<file path="config.mk">
export PLATFORM = ihp-sg13g2
export DESIGN_NAME = enc8b10b_seq
export DESIGN_NICKNAME = d
export VERILOG_FILES = /design/src/rtl/enc8b10b_seq.sv
export SDC_FILE = /design/constraint.sdc
export NUM_CORES = 1
export LEC_CHECK = 0
export ABC_AREA = 0
export ABC_CLOCK_PERIOD_IN_PS = 2500
export BUFFER_PORTS_ARGS = -buffer_cell sg13g2_buf_2
export CAP_MARGIN = 5
export CORE_MARGIN = 20
export CORE_UTILIZATION = 59
export CTS_CLUSTER_SIZE = 5
export DETAILED_ROUTE_END_ITERATION = 8
export PLACE_DENSITY = 0.87
export SYNTH_ARGS = -nofsm -noshare
export SYNTH_HDL_FRONTEND = slang
export SYNTH_SLANG_ARGS = --single-unit
</file>
<file path="constraint.sdc">
create_clock -name clk -period 2.5 [get_ports clk]
set_input_delay 0.75 -clock clk [delete_from_list [all_inputs] [get_ports clk]]
set_output_delay 0.75 -clock clk [all_outputs]
set_load 0.01 [all_outputs]
</file>
<file path="src/rtl/enc8b10b_seq.sv">
// Byte-to-symbol sequencer for the 8b/10b encoder: one-deep output register,
// ABCD classification, running-disparity tracking and idle comma insertion.
module enc8b10b_seq #(
  parameter logic [7:0] IDLE_K = 8'hBC,
  parameter int         CNT_W  = 16
) (
  input  logic             clk,
  input  logic             reset,
  input  logic             in_valid,
  output logic             in_ready,
  input  logic [7:0]       in_data,
  input  logic             in_k,
  input  logic             idle_en,
  input  logic             rd_load,
  input  logic             rd_load_val,
  output logic             out_valid,
  input  logic             out_ready,
  output logic [4:0]       out_data5,
  output logic [2:0]       out_data3,
  output logic [5:0]       out_L,
  output logic             out_compls6,
  output logic             out_compls4,
  output logic             out_alt7,
  output logic             out_idle,
  output logic             out_k_err,
  output logic             rd_cur,
  output logic [CNT_W-1:0] sym_count
);

  localparam logic [CNT_W-1:0] CNT_ONE = 1;

  logic       slot_free, load, k_legal;
  logic [7:0] src;
  logic       src_k, src_idle, src_err;
  logic       bit_a, bit_b, bit_c, bit_d, bit_e, bit_f, bit_g, bit_h;
  logic       l40, l31, l22, l13, l04;
  logic       rd_use, rd6, rd_next;
  logic       pd1s6, nd1s6, nd0s6, pd0s6, nd1s4, pd1s4, nd0s4, pd0s4;
  logic       compls6, compls4, alt7;

  assign slot_free = ~out_valid | out_ready;
  assign in_ready  = slot_free & ~reset;
  assign load      = slot_free & (in_valid | idle_en);

  assign k_legal = (in_data[4:0] == 5'b11100) || (in_data == 8'hF7) ||
                   (in_data == 8'hFB) || (in_data == 8'hFD) || (in_data == 8'hFE);

  // Illegal K codes are replaced by the idle comma but still count as data.
  always_comb begin
    src      = IDLE_K;
    src_k    = 1'b1;
    src_idle = 1'b1;
    src_err  = 1'b0;
    if (in_valid) begin
      src_idle = 1'b0;
      if (in_k && !k_legal) begin
        src_err = 1'b1;
      end else begin
        src   = in_data;
        src_k = in_k;
      end
    end
  end

  assign {bit_h, bit_g, bit_f, bit_e, bit_d, bit_c, bit_b, bit_a} = src;

  always_comb begin
    l40 = ($countones(src[3:0]) == 4);
    l31 = ($countones(src[3:0]) == 3);
    l22 = ($countones(src[3:0]) == 2);
    l13 = ($countones(src[3:0]) == 1);
    l04 = ($countones(src[3:0]) == 0);
  end

  // A forced RD applies to the symbol loaded in the same cycle.
  assign rd_use = rd_load ? rd_load_val : rd_cur;

  always_comb begin
    pd1s6   = (bit_e & bit_d & ~bit_c & ~bit_b & ~bit_a) | (~bit_e & ~l22 & ~l31);
    nd1s6   = src_k | (bit_e & ~l22 & ~l13) | (~bit_e & ~bit_d & bit_c & bit_b & bit_a);
    nd0s6   = pd1s6;
    pd0s6   = src_k | (bit_e & ~l22 & ~l13);
    compls6 = (pd1s6 & ~rd_use) | (nd1s6 & rd_use);
    rd6     = rd_use ^ (nd0s6 | pd0s6);
    nd1s4   = bit_f & bit_g;
    pd1s4   = (~bit_f & ~bit_g) | (src_k & (bit_f ^ bit_g));
    nd0s4   = ~bit_f & ~bit_g;
    pd0s4   = bit_f & bit_g & bit_h;
    compls4 = (pd1s4 & ~rd6) | (nd1s4 & rd6);
    rd_next = rd6 ^ (nd0s4 | pd0s4);
    alt7    = bit_f & bit_g & bit_h &
              (src_k | (rd_use ? (~bit_e & bit_d & l31) : (bit_e & ~bit_d & l13)));
  end

  always_ff @(posedge clk) begin
    if (reset) begin
      out_valid   <= 1'b0;
      out_data5   <= '0;
      out_data3   <= '0;
      out_L       <= '0;
      out_compls6 <= 1'b0;
      out_compls4 <= 1'b0;
      out_alt7    <= 1'b0;
      out_idle    <= 1'b0;
      out_k_err   <= 1'b0;
      rd_cur      <= 1'b0;
      sym_count   <= '0;
    end else if (load) begin
      out_valid   <= 1'b1;
      out_data5   <= src[4:0];
      out_data3   <= src[7:5];
      out_L       <= {l40, l31, l22, l13, l04, src_k};
      out_compls6 <= compls6;
      out_compls4 <= compls4;
      out_alt7    <= alt7;
      out_idle    <= src_idle;
      out_k_err   <= src_err;
      rd_cur      <= rd_next;
      sym_count   <= sym_count + CNT_ONE;
    end else begin
      if (slot_free) begin
        out_valid <= 1'b0;
      end
      if (rd_load) begin
        rd_cur <= rd_load_val;
      end
    end
  end

endmodule

</file>
<file path="ihp-sg13g2_excerpts/config.mk">
# Some lines of ihp-sg13g2/config.mk
# The design's config.mk overrides what is set with ?=.
export DONT_USE_CELLS += \
sg13g2_lgcp_1 \
sg13g2_sighold \
sg13g2_slgcp_1 \
sg13g2_dfrbp_2
export MIN_ROUTING_LAYER    ?= Metal2
export MAX_ROUTING_LAYER    ?= Metal5
</file>
<file path="ihp-sg13g2_excerpts/tech.lef">
# Some lines of ihp-sg13g2/lef/sg13g2_tech.lef
LAYER Metal2
  TYPE ROUTING ;
  DIRECTION VERTICAL ;
  PITCH 0.48 ;
  WIDTH 0.20 ;
END Metal2
LAYER Metal3
  TYPE ROUTING ;
  DIRECTION HORIZONTAL ;
  PITCH 0.42 ;
  WIDTH 0.20 ;
END Metal3
LAYER Metal4
  TYPE ROUTING ;
  DIRECTION VERTICAL ;
  PITCH 0.48 ;
  WIDTH 0.20 ;
END Metal4
LAYER Metal5
  TYPE ROUTING ;
  DIRECTION HORIZONTAL ;
  PITCH 0.42 ;
  WIDTH 0.20 ;
END Metal5
# Some lines of ihp-sg13g2/lef/sg13g2_stdcell.lef
SITE CoreSite
  CLASS CORE ;
  SIZE 0.48 BY 3.78 ;
END CoreSite
</file>
<file path="ihp-sg13g2_excerpts/setRC.tcl">
# Some lines of ihp-sg13g2/setRC.tcl
# kohm/um and pF/um, for estimates until the routed wires are extracted.
set_layer_rc -layer Metal2 -resistance 2.53519E-03 -capacitance 1.69121E-04
set_layer_rc -layer Metal3 -resistance 1.54329E-03 -capacitance 1.82832E-04
set_layer_rc -layer Metal4 -resistance 6.31424E-04 -capacitance 1.66454E-04
set_layer_rc -layer Metal5 -resistance 6.84051E-04 -capacitance 8.57431E-05
set_wire_rc -signal -resistance 2.07259E-03 -capacitance 1.73072E-04
set_wire_rc -clock -resistance 2.48603E-03 -capacitance 1.44812E-04
</file>
<file path="ihp-sg13g2_excerpts/cells.lib">
/* Parts of the Liberty data used for synthesis and timing (excerpt, values as in the source).
   Cells: for some kinds of gate, the type with the most total area after synthesis of the first
   run. It also covers part of the worst setup path after layout of the first run. Some of that
   path's arcs have their delay table, in full. Further tables are examples, with their first few
   index points only. Other cells, attributes and tables are omitted. */
/* ihp-sg13g2/lib/sg13g2_stdcell_typ_1p20V_25C.lib */
library (sg13g2_stdcell_typ_1p20V_25C) {
  delay_model : table_lookup;
  capacitive_load_unit (1,pf);
  leakage_power_unit : "1pW";
  time_unit : "1ns";
  voltage_unit : "1V";
  nom_temperature : 25;
  nom_voltage : 1.2;
  operating_conditions (sg13g2_stdcell_typ_1p20V_25C) {
    process : 1;
    temperature : 25;
    voltage : 1.2;
  }
  power_lut_template (POWER_7x7ds1) {
    variable_1 : input_transition_time;
    variable_2 : total_output_net_capacitance;
  }
  lu_table_template (TIMING_DELAY_7x7ds1) {
    variable_1 : input_net_transition;
    variable_2 : total_output_net_capacitance;
  }
  power_lut_template (passive_POWER_7x1ds1) {
    variable_1 : input_transition_time;
  }
  cell (sg13g2_buf_1) {
    area : 7.2576;
    pin (X) {
      direction : "output";
      function : "A";
      max_capacitance : 0.3;
      timing () {
        related_pin : "A";
        timing_sense : positive_unate;
        timing_type : combinational;
        cell_rise (TIMING_DELAY_7x7ds1) {
          index_1 ("0.0186, 0.0966, 0.174, 0.3294, 0.6408, 1.263, 2.5074");
          index_2 ("0.001, 0.0234, 0.039, 0.0648, 0.108, 0.18, 0.3");
          values ( \
            "0.0497009, 0.115315, 0.158891, 0.230819, 0.350969, 0.551218, 0.884669", \
            "0.0829743, 0.149228, 0.192875, 0.26469, 0.385024, 0.585176, 0.91895", \
            "0.103788, 0.170779, 0.214343, 0.286279, 0.406452, 0.606907, 0.940268", \
            "0.132908, 0.202704, 0.246186, 0.317797, 0.437829, 0.63809, 0.971759", \
            "0.172056, 0.249008, 0.292117, 0.363637, 0.483223, 0.683356, 1.01661", \
            "0.224761, 0.315172, 0.358203, 0.429152, 0.5489, 0.747993, 1.08054", \
            "0.295565, 0.406667, 0.45348, 0.525325, 0.64542, 0.845755, 1.1786" \
          );
        }
      }
    }
    pin (A) {
      direction : "input";
      capacitance : 0.00226339;
    }
  }
  cell (sg13g2_dfrbpq_1) {
    area : 48.9888;
    cell_leakage_power : 510.516;
    pin (Q) {
      direction : "output";
      function : "IQ";
      max_capacitance : 0.3;
    }
    pin (CLK) {
      direction : "input";
      capacitance : 0.00276968;
      internal_power () {
        rise_power (passive_POWER_7x1ds1) {
          index_1 ("0.0186, 0.0966");
          values ( \
            "0.0110468, 0.0106605" \
          );
        }
      }
    }
    pin (D) {
      direction : "input";
      capacitance : 0.00141962;
    }
    pin (RESET_B) {
      direction : "input";
      capacitance : 0.00508666;
    }
    ff (IQ,IQN) {
      clear : "RESET_B'";
      clocked_on : "CLK";
      next_state : "D";
    }
  }
  cell (sg13g2_nand2_1) {
    area : 7.2576;
    cell_leakage_power : 81.2456;
    pin (Y) {
      direction : "output";
      function : "!(A*B)";
      max_capacitance : 0.3;
    }
    pin (A) {
      direction : "input";
      capacitance : 0.00288593;
    }
    pin (B) {
      direction : "input";
      capacitance : 0.00297812;
    }
  }
  cell (sg13g2_nand3_1) {
    area : 9.072;
    pin (Y) {
      direction : "output";
      function : "!(A*B*C)";
      max_capacitance : 0.3;
      timing () {
        related_pin : "B";
        timing_sense : negative_unate;
        timing_type : combinational;
        cell_fall (TIMING_DELAY_7x7ds1) {
          index_1 ("0.0186, 0.0966, 0.174, 0.3294, 0.6408, 1.263, 2.5074");
          index_2 ("0.001, 0.0234, 0.039, 0.0648, 0.108, 0.18, 0.3");
          values ( \
            "0.0533148, 0.188643, 0.281644, 0.435409, 0.692412, 1.12095, 1.83511", \
            "0.0793009, 0.223065, 0.316535, 0.470481, 0.727995, 1.15692, 1.87092", \
            "0.0964369, 0.254611, 0.349713, 0.504202, 0.761771, 1.19054, 1.9057", \
            "0.119542, 0.308527, 0.411013, 0.569884, 0.82877, 1.25777, 1.97299", \
            "0.151558, 0.395689, 0.514605, 0.689952, 0.960926, 1.39386, 2.10871", \
            "0.19783, 0.52577, 0.675432, 0.886294, 1.19177, 1.65365, 2.38264", \
            "0.268195, 0.709684, 0.911292, 1.18024, 1.55747, 2.09096, 2.88425" \
          );
        }
      }
    }
    pin (A) {
      direction : "input";
      capacitance : 0.00287977;
    }
    pin (B) {
      direction : "input";
      capacitance : 0.00300949;
    }
    pin (C) {
      direction : "input";
      capacitance : 0.00297917;
    }
  }
  cell (sg13g2_nor2_1) {
    area : 7.2576;
    cell_leakage_power : 82.9235;
    pin (Y) {
      direction : "output";
      function : "!(A+B)";
      max_capacitance : 0.3;
      internal_power () {
        related_pin : "B";
        rise_power (POWER_7x7ds1) {
          index_1 ("0.0186, 0.0966");
          index_2 ("0.001, 0.0234");
          values ( \
            "0.00214703, 0.00254861", \
            "0.00206685, 0.00230515" \
          );
        }
      }
    }
    pin (A) {
      direction : "input";
      capacitance : 0.00304068;
    }
    pin (B) {
      direction : "input";
      capacitance : 0.00291906;
    }
  }
  cell (sg13g2_o21ai_1) {
    area : 9.072;
    cell_leakage_power : 126.64;
    pin (Y) {
      direction : "output";
      function : "!((A1+A2)*B1)";
      max_capacitance : 0.3;
    }
    pin (A1) {
      direction : "input";
      capacitance : 0.00337155;
    }
    pin (A2) {
      direction : "input";
      capacitance : 0.0033406;
    }
    pin (B1) {
      direction : "input";
      capacitance : 0.00320963;
    }
  }
  cell (sg13g2_xnor2_1) {
    area : 14.5152;
    cell_leakage_power : 194.767;
    pin (Y) {
      direction : "output";
      function : "!(A^B)";
      max_capacitance : 0.3;
    }
    pin (A) {
      direction : "input";
      capacitance : 0.00562179;
    }
    pin (B) {
      direction : "input";
      capacitance : 0.00508831;
    }
  }
}
</file>
# Use of the excerpt's cells after synthesis of the first run
# synth_cells_by_type
lib_cell,count,total_area_um2
dfrbpq_1,37,1812.6
nor2_1,47,341.1
xnor2_1,12,174.2
nand2_1,23,166.9
o21ai_1,14,127.0
buf_1,8,58.1
nand3_1,6,54.4
types not in the excerpt (25),103,1115.6
all cells,250,3849.9

# Slew, load and delay along the final worst setup path of the first run
# With extracted wires. A load is pins plus wire; the timer also models wire resistance, so a delay can differ from the table's value at that load.
# layout_launch
kind,input -> register
input_arrival_ns,0.7500
# layout_arcs
lib_cell,arc,edge_in_out,wire_delay_in_ns,in_slew_ns,fanout,output_load_pF,arc_delay_ns
buf_2,A to X,rise to rise,0.0000,0.0001,4,0.0153,0.0689
buf_1,A to X,rise to rise,0.0001,0.0408,8,0.0317,0.1480
nand3_1,B to Y,rise to fall,0.0003,0.1349,4,0.0192,0.2105
xnor2_1,B to Y,fall to rise,0.0001,0.1847,3,0.0168,0.2074
a21o_2,A1 to X,rise to rise,0.0002,0.1816,5,0.0262,0.1967
nand2_1,A to Y,rise to fall,0.0008,0.0714,1,0.0062,0.0700
mux2_1,S to X,fall to rise,0.0001,0.0538,1,0.0062,0.1468
mux2_1,S to X,rise to fall,0.0001,0.0442,1,0.0026,0.1543
# layout_capture
t_arrival_ns,1.9543
required_ns,2.6056
slack_ns,0.6512

==> impl_metrics.ini, run 1 <==
[grt]
grt_max_degree = 9
antenna_found_initial = 0
grt_overflow = 0
grt_pass1_vias = 1905
grt_pass1_wl_mm = 11.5
grtUsageTotal = 0.0728

[timing]
fmax_mhz = 541
hold_violations = 0
fin_tns_setup_ns = 0
finalWorstSetupSlack_ns = 0.651
final_max_slew_viol_count = 0
whs_ns = 0.284
maxSlewHeadroom = 0.882
drv_fanout = 0
grt_setup_unrepaired = false
post-route-period-util = 0.740
fin_crit_ns = 1.85
finClkSkew_ns = 0.00933
setup_viol = 0
worst_pin_slew_ns = 0.296

[finish]
finalInstanceArea_sq_um = 4680
fin_util = 0.773
nNetsFinal = 367
n_antenna_cell = 0
fill_cells = 284
area_growth_syn_to_layout_pct = 21.6
drive_gt1_frac = 0.193

[yosys]
synth_top_area_cell = dfrbpq_1
synth_cells = 250
post_synth_num_cell_types = 32
synth_area_leaders = dfrbpq_1 (47%), nor2_1 (8.9%), xnor2_1 (4.5%), nand2_1 (4.3%), nor3_1 (4.0%)
ys_seq_area_frac = 0.471
yosys_warnings = 1
syn_avg_cell_area_sq_um = 15.4
synth_seq_cells = 37
synth-main-ff-cell = dfrbpq_1
synth_top_area_share = 0.471
synth_area_sq_um = 3850

[clock_tree]
postCtsResizedCells = 0
cts_buffer_depth = 2
cts_setup_buffers = 0
clk_latency_ns = 0.23
root_buffer = buf_4
clk_pin_slew_ns = 0.04
cts.sinks = 37
cts_hold_buf = 0
numCtsBuffers = 9
cts_tree = built
h-tree-depth = 3

[drt]
firstDrtPassIters = 4
drt_wl_total_mm = 7.50
num_vias = 1930
drt.antenna.violating_nets = 0
drt-metal2-wl_mm = 3.95
vias_per_cell = 5.48
drt_iter0_markers = 115
drc = 0
wl_per_cell_um = 21.3
wl_metal4_um = 334
wl_metal3_mm = 3.22

[place]
placed_cell_area_sq_um = 4540
port_buffers = 53
dp_slack_ns = 0.432
dp_hpwl_mm = 6.05
gp_congestion = 0.503

[critical_path]
rr_worst_depth = 6
path_max_fanout = 8
criticalPathCategory = input port to flop
cp-start-kind = input port
required_ns = 2.61
r2r_start = out_valid
rrSetupSlack_ns = 1.17
crit_arrival_ns = 1.95
cp-end-kind = flop
crit-reg2reg-capture = sym_count[15]

[floorplanning]
rows = 20
io-pin-count = 54
n_tap_cell = 0
chipHeight_um = 121
die_width_um = 121
coreArea_sq_um = 6060
initial_core_util = 0.635
die_area_sq_um = 14600

[pwr]
p_per_area_nw_per_um2 = 265
vdd_drop_max_mv = 2.38
leakagePower_uw = 0.107

[hold_path]
whs_path_depth = 2
holdCritPathClass = flop to flop
whs_endpoint = out_compls6
hp-start = out_compls6

[status]
status = completed

[flow_run]
cap_violations = 0
worst max-delay path by stage:
stage,to,start,cells after the start,slack (ns)
after floorplan,in_ready,reset,3,0.61
after global placement,rd_cur,in_data[0],8,0.51
after detailed placement,rd_cur,in_data[0],8,0.43
after CTS,rd_cur,in_data[0],8,0.67
after global routing,rd_cur,in_data[0],8,0.55
final,rd_cur,in_data[0],8,0.65
final cells by class:
class,count,area [sq um],area share
multi-input combinational,187,1810,0.386
clock buffer,9,131,0.0279
timing repair buffer,67,582,0.124
clock inverter,3,16.3,0.00349
sequential,37,1810,0.387
inverter,12,65.3,0.0139
tie,37,269,0.0573
cell usage after synthesis (5+ instances only):
master	number
a22oi_1	6
a221oi_1	5
o21ai_1	14
xor2_1	5
inv_1	12
nor2_1	47
nor3_1	17
nand2_1	23
buf_1	8
xnor2_1	12
dfrbpq_1	37
a21oi_1	13
nand3_1	6
and3_1	5
placed cells by master (no fill, tap or decap), types with 3 or more instances in the layout:
cell      synthesis  final
a221oi_1          5      5
and3_1            5      5
nor4_1            3      3
buf_4             2      9
buf_2             0     53
nand2_1          23     23
inv_1            12     15
nor2_1           47     47
o21ai_1          14     14
xor2_1            5      5
xnor2_1          12     12
nand3_1           6      6
mux2_1            3      3
a21oi_1          13     13
dfrbpq_1         37     37
a22oi_1           6      6
or4_1             3      3
buf_1             8     14
nor3_1           17     17
nand2b_1          4      4
tiehi             1     37
or2_1             4      4
nor2b_1           3      3
critical path, cell delays in order:
cell     delay (ns)
buf_2          0.07
buf_1          0.15
nand3_1        0.21
xnor2_1        0.21
a21o_2         0.20
nand2_1        0.07
mux2_1         0.15
mux2_1         0.15
per-stage QoR:
step	cells	total power, uW
after global placement	340	977
after floorplan	286	933
final	352	1240
after global routing	352	1290
after detailed placement	340	980
after CTS	352	1250
flip-flops by register name, indices dropped and copies added, names as in the netlist, 3 cells and up:
register / flops
out_L: 6
out_data3: 3
out_data5: 5
sym_count: 16
kinds of logic after synthesis:
group	after synthesis	share of synthesized area
mux	3	0.0141
xor+xnor	17	0.0641
flops	37	0.471
compound gates	42	0.114
simple gates	125	0.278
buf+inv	25	0.0580
other cells	1	0.00189
per-layer routing:
layer	vias up	track usage	part of all wire
Metal5	-	0	0
Metal4	0	0	0.045
Metal3	57	0.112	0.43
Metal2	832	0.189	0.53
Metal1	1041	-	-
report_power, final:
group          switching (uW)  internal (uW)  total [uW]
clock                     134            135         269
sequential               9.02            829         838
combinational            79.9           53.2         133
total                     223           1020        1240
Note: power is estimated with default switching activity, not from simulation.
==> run 2, diff against run 1 <==
- ABC_CLOCK_PERIOD_IN_PS: 2500 -> 1560
- CORE_UTILIZATION: 59 -> 49
- PLACE_DENSITY: 0.87 -> 0.77
- clock period: 2.5 -> 1.56 ns (I/O delays scaled with it)
==> run 2 against run 1 <==
Against the previous run: critical path depth down 1; total power up 62%; clock skew down 0.0047 ns; core utilization down 10 points; clock-buffer cell count unchanged; flip-flop and latch count unchanged; global-route usage down 0.14 points; highest routed layer is now Metal5.
==> impl_metrics.ini, run 2 (synthesis results as in run 1) <==
[timing]
fin_crit_ns = 1.36
setup_viol = 0
fmax_mhz = 737
drv_fanout = 0
finClkSkew_ns = 0.00463
worst_pin_slew_ns = 0.228
final_max_slew_viol_count = 0
post-route-period-util = 0.869
grt_setup_unrepaired = false
hold_violations = 0
maxSlewHeadroom = 0.909

[drt]
firstDrtPassIters = 4
drt.antenna.violating_nets = 0
vias_per_cell = 5.40
num_vias = 2047
drc = 0
wl_per_cell_um = 21.5
drt_wl_total_mm = 8.14
drt_iter0_markers = 99

[clock_tree]
cts.sinks = 37
numCtsBuffers = 9
clk_pin_slew_ns = 0.04
cts_buffer_depth = 2
root_buffer = buf_4
cts_hold_buf = 0
cts_tree = built
h-tree-depth = 3
clk_latency_ns = 0.22
postCtsResizedCells = 0
cts_setup_buffers = 0

[place]
gp_congestion = 0.514
port_buffers = 53
dp_hpwl_mm = 6.75

[pwr]
switching_share = 0.183
intPower_uw = 1640
p_switching_uw = 369
total_power_uw = 2010
pwr-share-comb = 0.118
p_per_area_nw_per_um2 = 410
p_seq_frac = 0.667
vdd_drop_max_mv = 5.27
p_clk_frac = 0.215
leakagePower_uw = 0.174

[floorplanning]
io-pin-count = 54
n_tap_cell = 0
die_area_sq_um = 16500
chipHeight_um = 129
coreArea_sq_um = 7340
rows = 22
initial_core_util = 0.524
die_width_um = 129

[grt]
grt_pass1_wl_mm = 12.9
antenna_found_initial = 0
grt_overflow = 0
grtUsageTotal = 0.0715
grt_max_degree = 9
grt_pass1_vias = 2134

[finish]
top_register = sym_count
multiInputGateArea_sq_um = 1810
fin_util = 0.668
n_antenna_cell = 0
drive_gt1_frac = 0.195
fill_cells = 394
mostFrequentLayoutCells = buf_2 (57), nor2_1 (47), dfrbpq_1 (37), tiehi (37), buf_1 (35)
register_area_sq_um = 1810
layout_commonest_cell = buf_2
nNetsFinal = 394
top_regs = sym_count: 16 flops, out_L: 6 flops, out_data5: 5 flops
area_growth_syn_to_layout_pct = 27.5
largest_reg_flops = 16

[critical_path]
criticalPathCategory = input port to flop
path_max_fanout = 8
crit_arrival_ns = 1.46
required_ns = 1.66
r2r_start = sym_count[7]
cp-end-kind = flop
cp-start-kind = input port
setup.worst_path.start = in_data[1]

[hold_path]
holdCritPathClass = flop to flop
hp-start = out_compls6

[flow_run]
cap_violations = 0

[status]
status = completed
run 2: changes by cell type in the layout (fill, tap and decap cells not counted), sizes merged:
cell and change:
buf +27
run 2: routing by layer:
layer | global-route usage | routed length [um]
Metal5 | 0 | 18
Metal3 | 0.107 | 3490
Metal2 | 0.188 | 4410
Metal4 | 0 | 225
run 2: path summary, 6_finish.rpt:
kind | to | slack [ns] | cells past startpoint
setup / recovery | rd_cur | 0.20 | 7
hold / removal | out_compls6 | 0.30 | 2
setup reg to reg | sym_count[15] | 0.30 | 6
hold reg to reg | out_compls6 | 0.30 | 2
run 2: power groups by stage:
stage / clock network (uW) / registers (uW) / logic (uW)
after floorplan: 0 / 1360 / 131
after global placement: 0 / 1360 / 232
after detailed placement: 0 / 1360 / 236
after CTS: 444 / 1340 / 237
after global routing: 483 / 1340 / 265
final: 434 / 1340 / 238
run 2: area by class of cell:
type | instances | share of cell area
multi-input combinational | 187 | 0.368
inverter | 12 | 0.0133
sequential | 37 | 0.369
tie | 37 | 0.0547
timing repair buffer | 94 | 0.165
clock inverter | 3 | 0.00333
clock buffer | 9 | 0.0266
run 2: critical path: stages:
cell and delay (ns):
buf_2 0.09, or2_1 0.13, a221oi_1 0.22, a21o_2 0.17, nand2_1 0.07, mux2_1 0.15, mux2_1 0.16
run 2: per-stage QoR:
stage / instances / hold WS (ns) / setup TNS (ns) / area, sq um / setup slack, ns
floorplan: 286 / 0.287 / 0 / 4110 / 0.0910
global placement: 367 / 0.278 / 0 / 4760 / 0.0392
detailed placement: 367 / 0.291 / -0.00625 / 4760 / -0.00625
CTS: 379 / 0.303 / 0 / 4910 / 0.231
global route: 379 / 0.313 / 0 / 4910 / 0.156
finish: 379 / 0.299 / 0 / 4910 / 0.204
==> run 3, diff against run 2 <==
- ABC_AREA: 0 -> 1
- CORE_UTILIZATION: 49 -> 48
==> run 3 against run 2 <==
Against the previous run: the flow now finishes with violations (negative setup slack); die area fell by 5.8%; maximum frequency fell by 30%; clock-buffer cell count did not move; total power rose by 5.7%; global-route usage rose by 2.3 points; synthesized cell count fell by 6.8%; non-clock buffer count rose by 101; sequential share of layout area fell by 4.9 points; sequential power barely moved; via count rose by 23%; largest power group unchanged.
==> impl_metrics.ini, run 3 <==
[critical_path]
cp-end-kind = flop
cp-start-kind = input port
critPathMostFrequentCell = nand2_2
critPathSlowestCell = nand4_1
criticalPathCategory = input port to flop
crit_arrival_ns = 2.05
crit_path_cell_trace = buf_16 > nand2_2 > nor2_2 > nor2_2 > nor2_2 > nand2_2 > nand2_2 > nand4_1 > buf_1 > buf_1 > nand4_1 > nand3_1 > buf_1 > a21oi_2 > nand2_1 > nand2_2 > xnor2_1 > a21oi_1
path_max_fanout = 4
slowest_delay_ns = 0.23
required_ns = 1.67

[yosys]
syn_avg_cell_area_sq_um = 14.8
synth_area_leaders = dfrbpq_1 (52%), nor2_1 (7.6%), a21oi_1 (5.5%), nand2_1 (5.3%), o21ai_1 (5.3%)
synth_top_cells_by_count = dfrbpq_1 (37), nor2_1 (36), nand2_1 (25)
synthXorXnorAreaFrac = 0.00420
synth-simple-area-share = 0.309
synth_area_sq_um = 3450
synth_cells = 233
synth_compound_area_frac = 0.108
synth_top_area_share = 0.525
yosys.cell_count.top_type = dfrbpq_1
muxShareOfSynthArea = 0
synth-main-ff-cell = dfrbpq_1
ys_seq_area_frac = 0.525
post_synth_num_cell_types = 21
synth_comb_area_leader = simple AND/OR/NAND/NOR gates
synth_seq_cells = 37
yosys_warnings = 1
synth_top_area_cell = dfrbpq_1

[timing]
hold_violations = 0
final_max_slew_viol_count = 0
grt_setup_unrepaired = true
worst_pin_slew_ns = 0.259
post-route-period-util = 1.24
finalWorstSetupSlack_ns = -0.379
fin_crit_ns = 1.94
fmax_mhz = 516
maxSlewHeadroom = 0.897
finClkSkew_ns = 0.0110
setup_viol = 18
drv_fanout = 0

[place]
dp_hpwl_mm = 5.83
dp_slack_ns = -0.417
port_buffers = 53
placed_cell_area_sq_um = 4710
gp_congestion = 0.528

[drt]
drt.antenna.violating_nets = 0
wl_metal4_mm = 1.18
num_vias = 2516
drc = 0
wl_per_cell_um = 22.7
vias_per_cell = 5.36
drt_iter0_markers = 194
drt_wl_total_mm = 10.7
firstDrtPassIters = 4
wl_metal3_mm = 4.17
drt-metal2-wl_mm = 5.32

[grt]
grt_pass1_vias = 2474
grt_max_degree = 9
top_usage_layer = Metal2
use_metal4 = 0.00572
metal2_usage = 0.256
grtUsageTotal = 0.0941
grt_overflow = 0
use_metal3 = 0.131
grt_pass1_wl_mm = 16.0
antenna_found_initial = 0

[clock_tree]
numCtsBuffers = 9
clk_latency_ns = 0.24
cts_tree = built
cts_hold_buf = 0
root_buffer = buf_4
cts.sinks = 37
clk_pin_slew_ns = 0.04
cts_buffer_depth = 2
h-tree-depth = 3

[finish]
top_register = sym_count
nNetsFinal = 484
fin_util = 0.844
mostFrequentLayoutCells = buf_1 (136), buf_2 (54), tiehi (37), dfrbpq_1 (36), nor2_1 (24)
finalInstanceArea_sq_um = 5660
largest_reg_flops = 16
top_regs = sym_count: 16 flops, out_L: 6 flops, out_data5: 5 flops
layout_commonest_cell = buf_1
area_growth_syn_to_layout_pct = 63.9
n_antenna_cell = 0
drive_gt1_frac = 0.292

[floorplanning]
chipHeight_um = 125
n_tap_cell = 0
die_area_sq_um = 15600
initial_core_util = 0.515
io-pin-count = 54
coreArea_sq_um = 6710
die_width_um = 125
rows = 21

[flow_run]
cap_violations = 0

[pwr]
p_per_area_nw_per_um2 = 376
vdd_drop_max_mv = 5.08
leakagePower_uw = 0.112

[status]
status = finished, violations left
violations = negative setup slack

[hold_path]
holdCritPathClass = flop to flop
## run 3: cell types whose count changed in the layout (fill, tap and decap cells not counted), moves of 6 or more
| cell | previous run | this run |
|---|---|---|
| nor2b_2 | 2 | 10 |
| nor3_2 | 0 | 7 |
| xnor2_1 | 12 | 1 |
| nand3_1 | 6 | 13 |
| inv_2 | 0 | 11 |
| nand2_2 | 1 | 23 |
| nor2_1 | 47 | 24 |
| nand2_1 | 23 | 12 |
| nor2_2 | 1 | 12 |
| o21ai_1 | 14 | 20 |
| a22oi_1 | 6 | 0 |
| nor3_1 | 17 | 11 |
| buf_1 | 35 | 136 |
## run 3: what timing repair did
| item | CTS | global route |
|---|---|---|
| gates resized for setup | 16 | 34 |
| setup endpoints to repair | 8 | 26 |
| setup buffers | 102 | 21 |
| pin swaps | 17 | 23 |
## run 3: per-layer routing
metal   vias up  part of all wire
Metal1     1238                 -
Metal2     1121              0.50
Metal3      157              0.39
Metal4        0              0.11
Metal5        -                 0
## run 3: worst max-delay path: cells and delay by family
kind / cells / cell delay (ns)
XOR/XNOR: 1 / 0.10
buffers and inverters: 4 / 0.35
AO/OA/AOI/OAI: 2 / 0.14
AND/OR/NAND/NOR: 11 / 0.98
## run 3: power breakdown
group          switching (uW)  internal (uW)  total, uW
registers                17.0           1340       1350
logic                     176            142        318
clock network             241            217        459
## run 3: layout make-up
class,count,area (sq um)
clock inverters,3,16.3
repair buffers,195,1660
clock buffers,9,131
fillers,239,1040
flip-flops and latches,37,1810
tie cells,37,269
inverters,23,145
multi-input cells,165,1630
## run 3: metrics by stage
stage               setup TNS (ns)  hold slack (ns)  total power (uW)  cells
floorplan                    -1.42            0.310              1490    269
global placement             -3.13            0.298              1590    386
detailed placement           -3.97            0.302              1600    386
CTS                          -1.40            0.312              2090    497
global route                 -4.59            0.336              2210    469
finish                       -3.13            0.313              2130    469
## run 3: path summary, 6_finish.rpt
| path | endpoint | cells after the start | startpoint | slack [ns] |
|---|---|---|---|---|
| max | rd_cur | 18 | in_data[6] | -0.38 |
| min | out_compls6 | 2 | out_compls6 | 0.31 |
| max reg2reg | sym_count[15] | 21 | out_valid | -0.20 |
| min reg2reg | out_compls6 | 2 | out_compls6 | 0.31 |
## run 3: kinds of logic after synthesis
| logic type | after synthesis |
|---|---|
| other | 1 |
| AND/OR/NAND/NOR | 123 |
| XOR/XNOR | 1 |
| buffers and inverters | 30 |
| AO/OA/AOI/OAI | 41 |
| flip-flops | 37 |
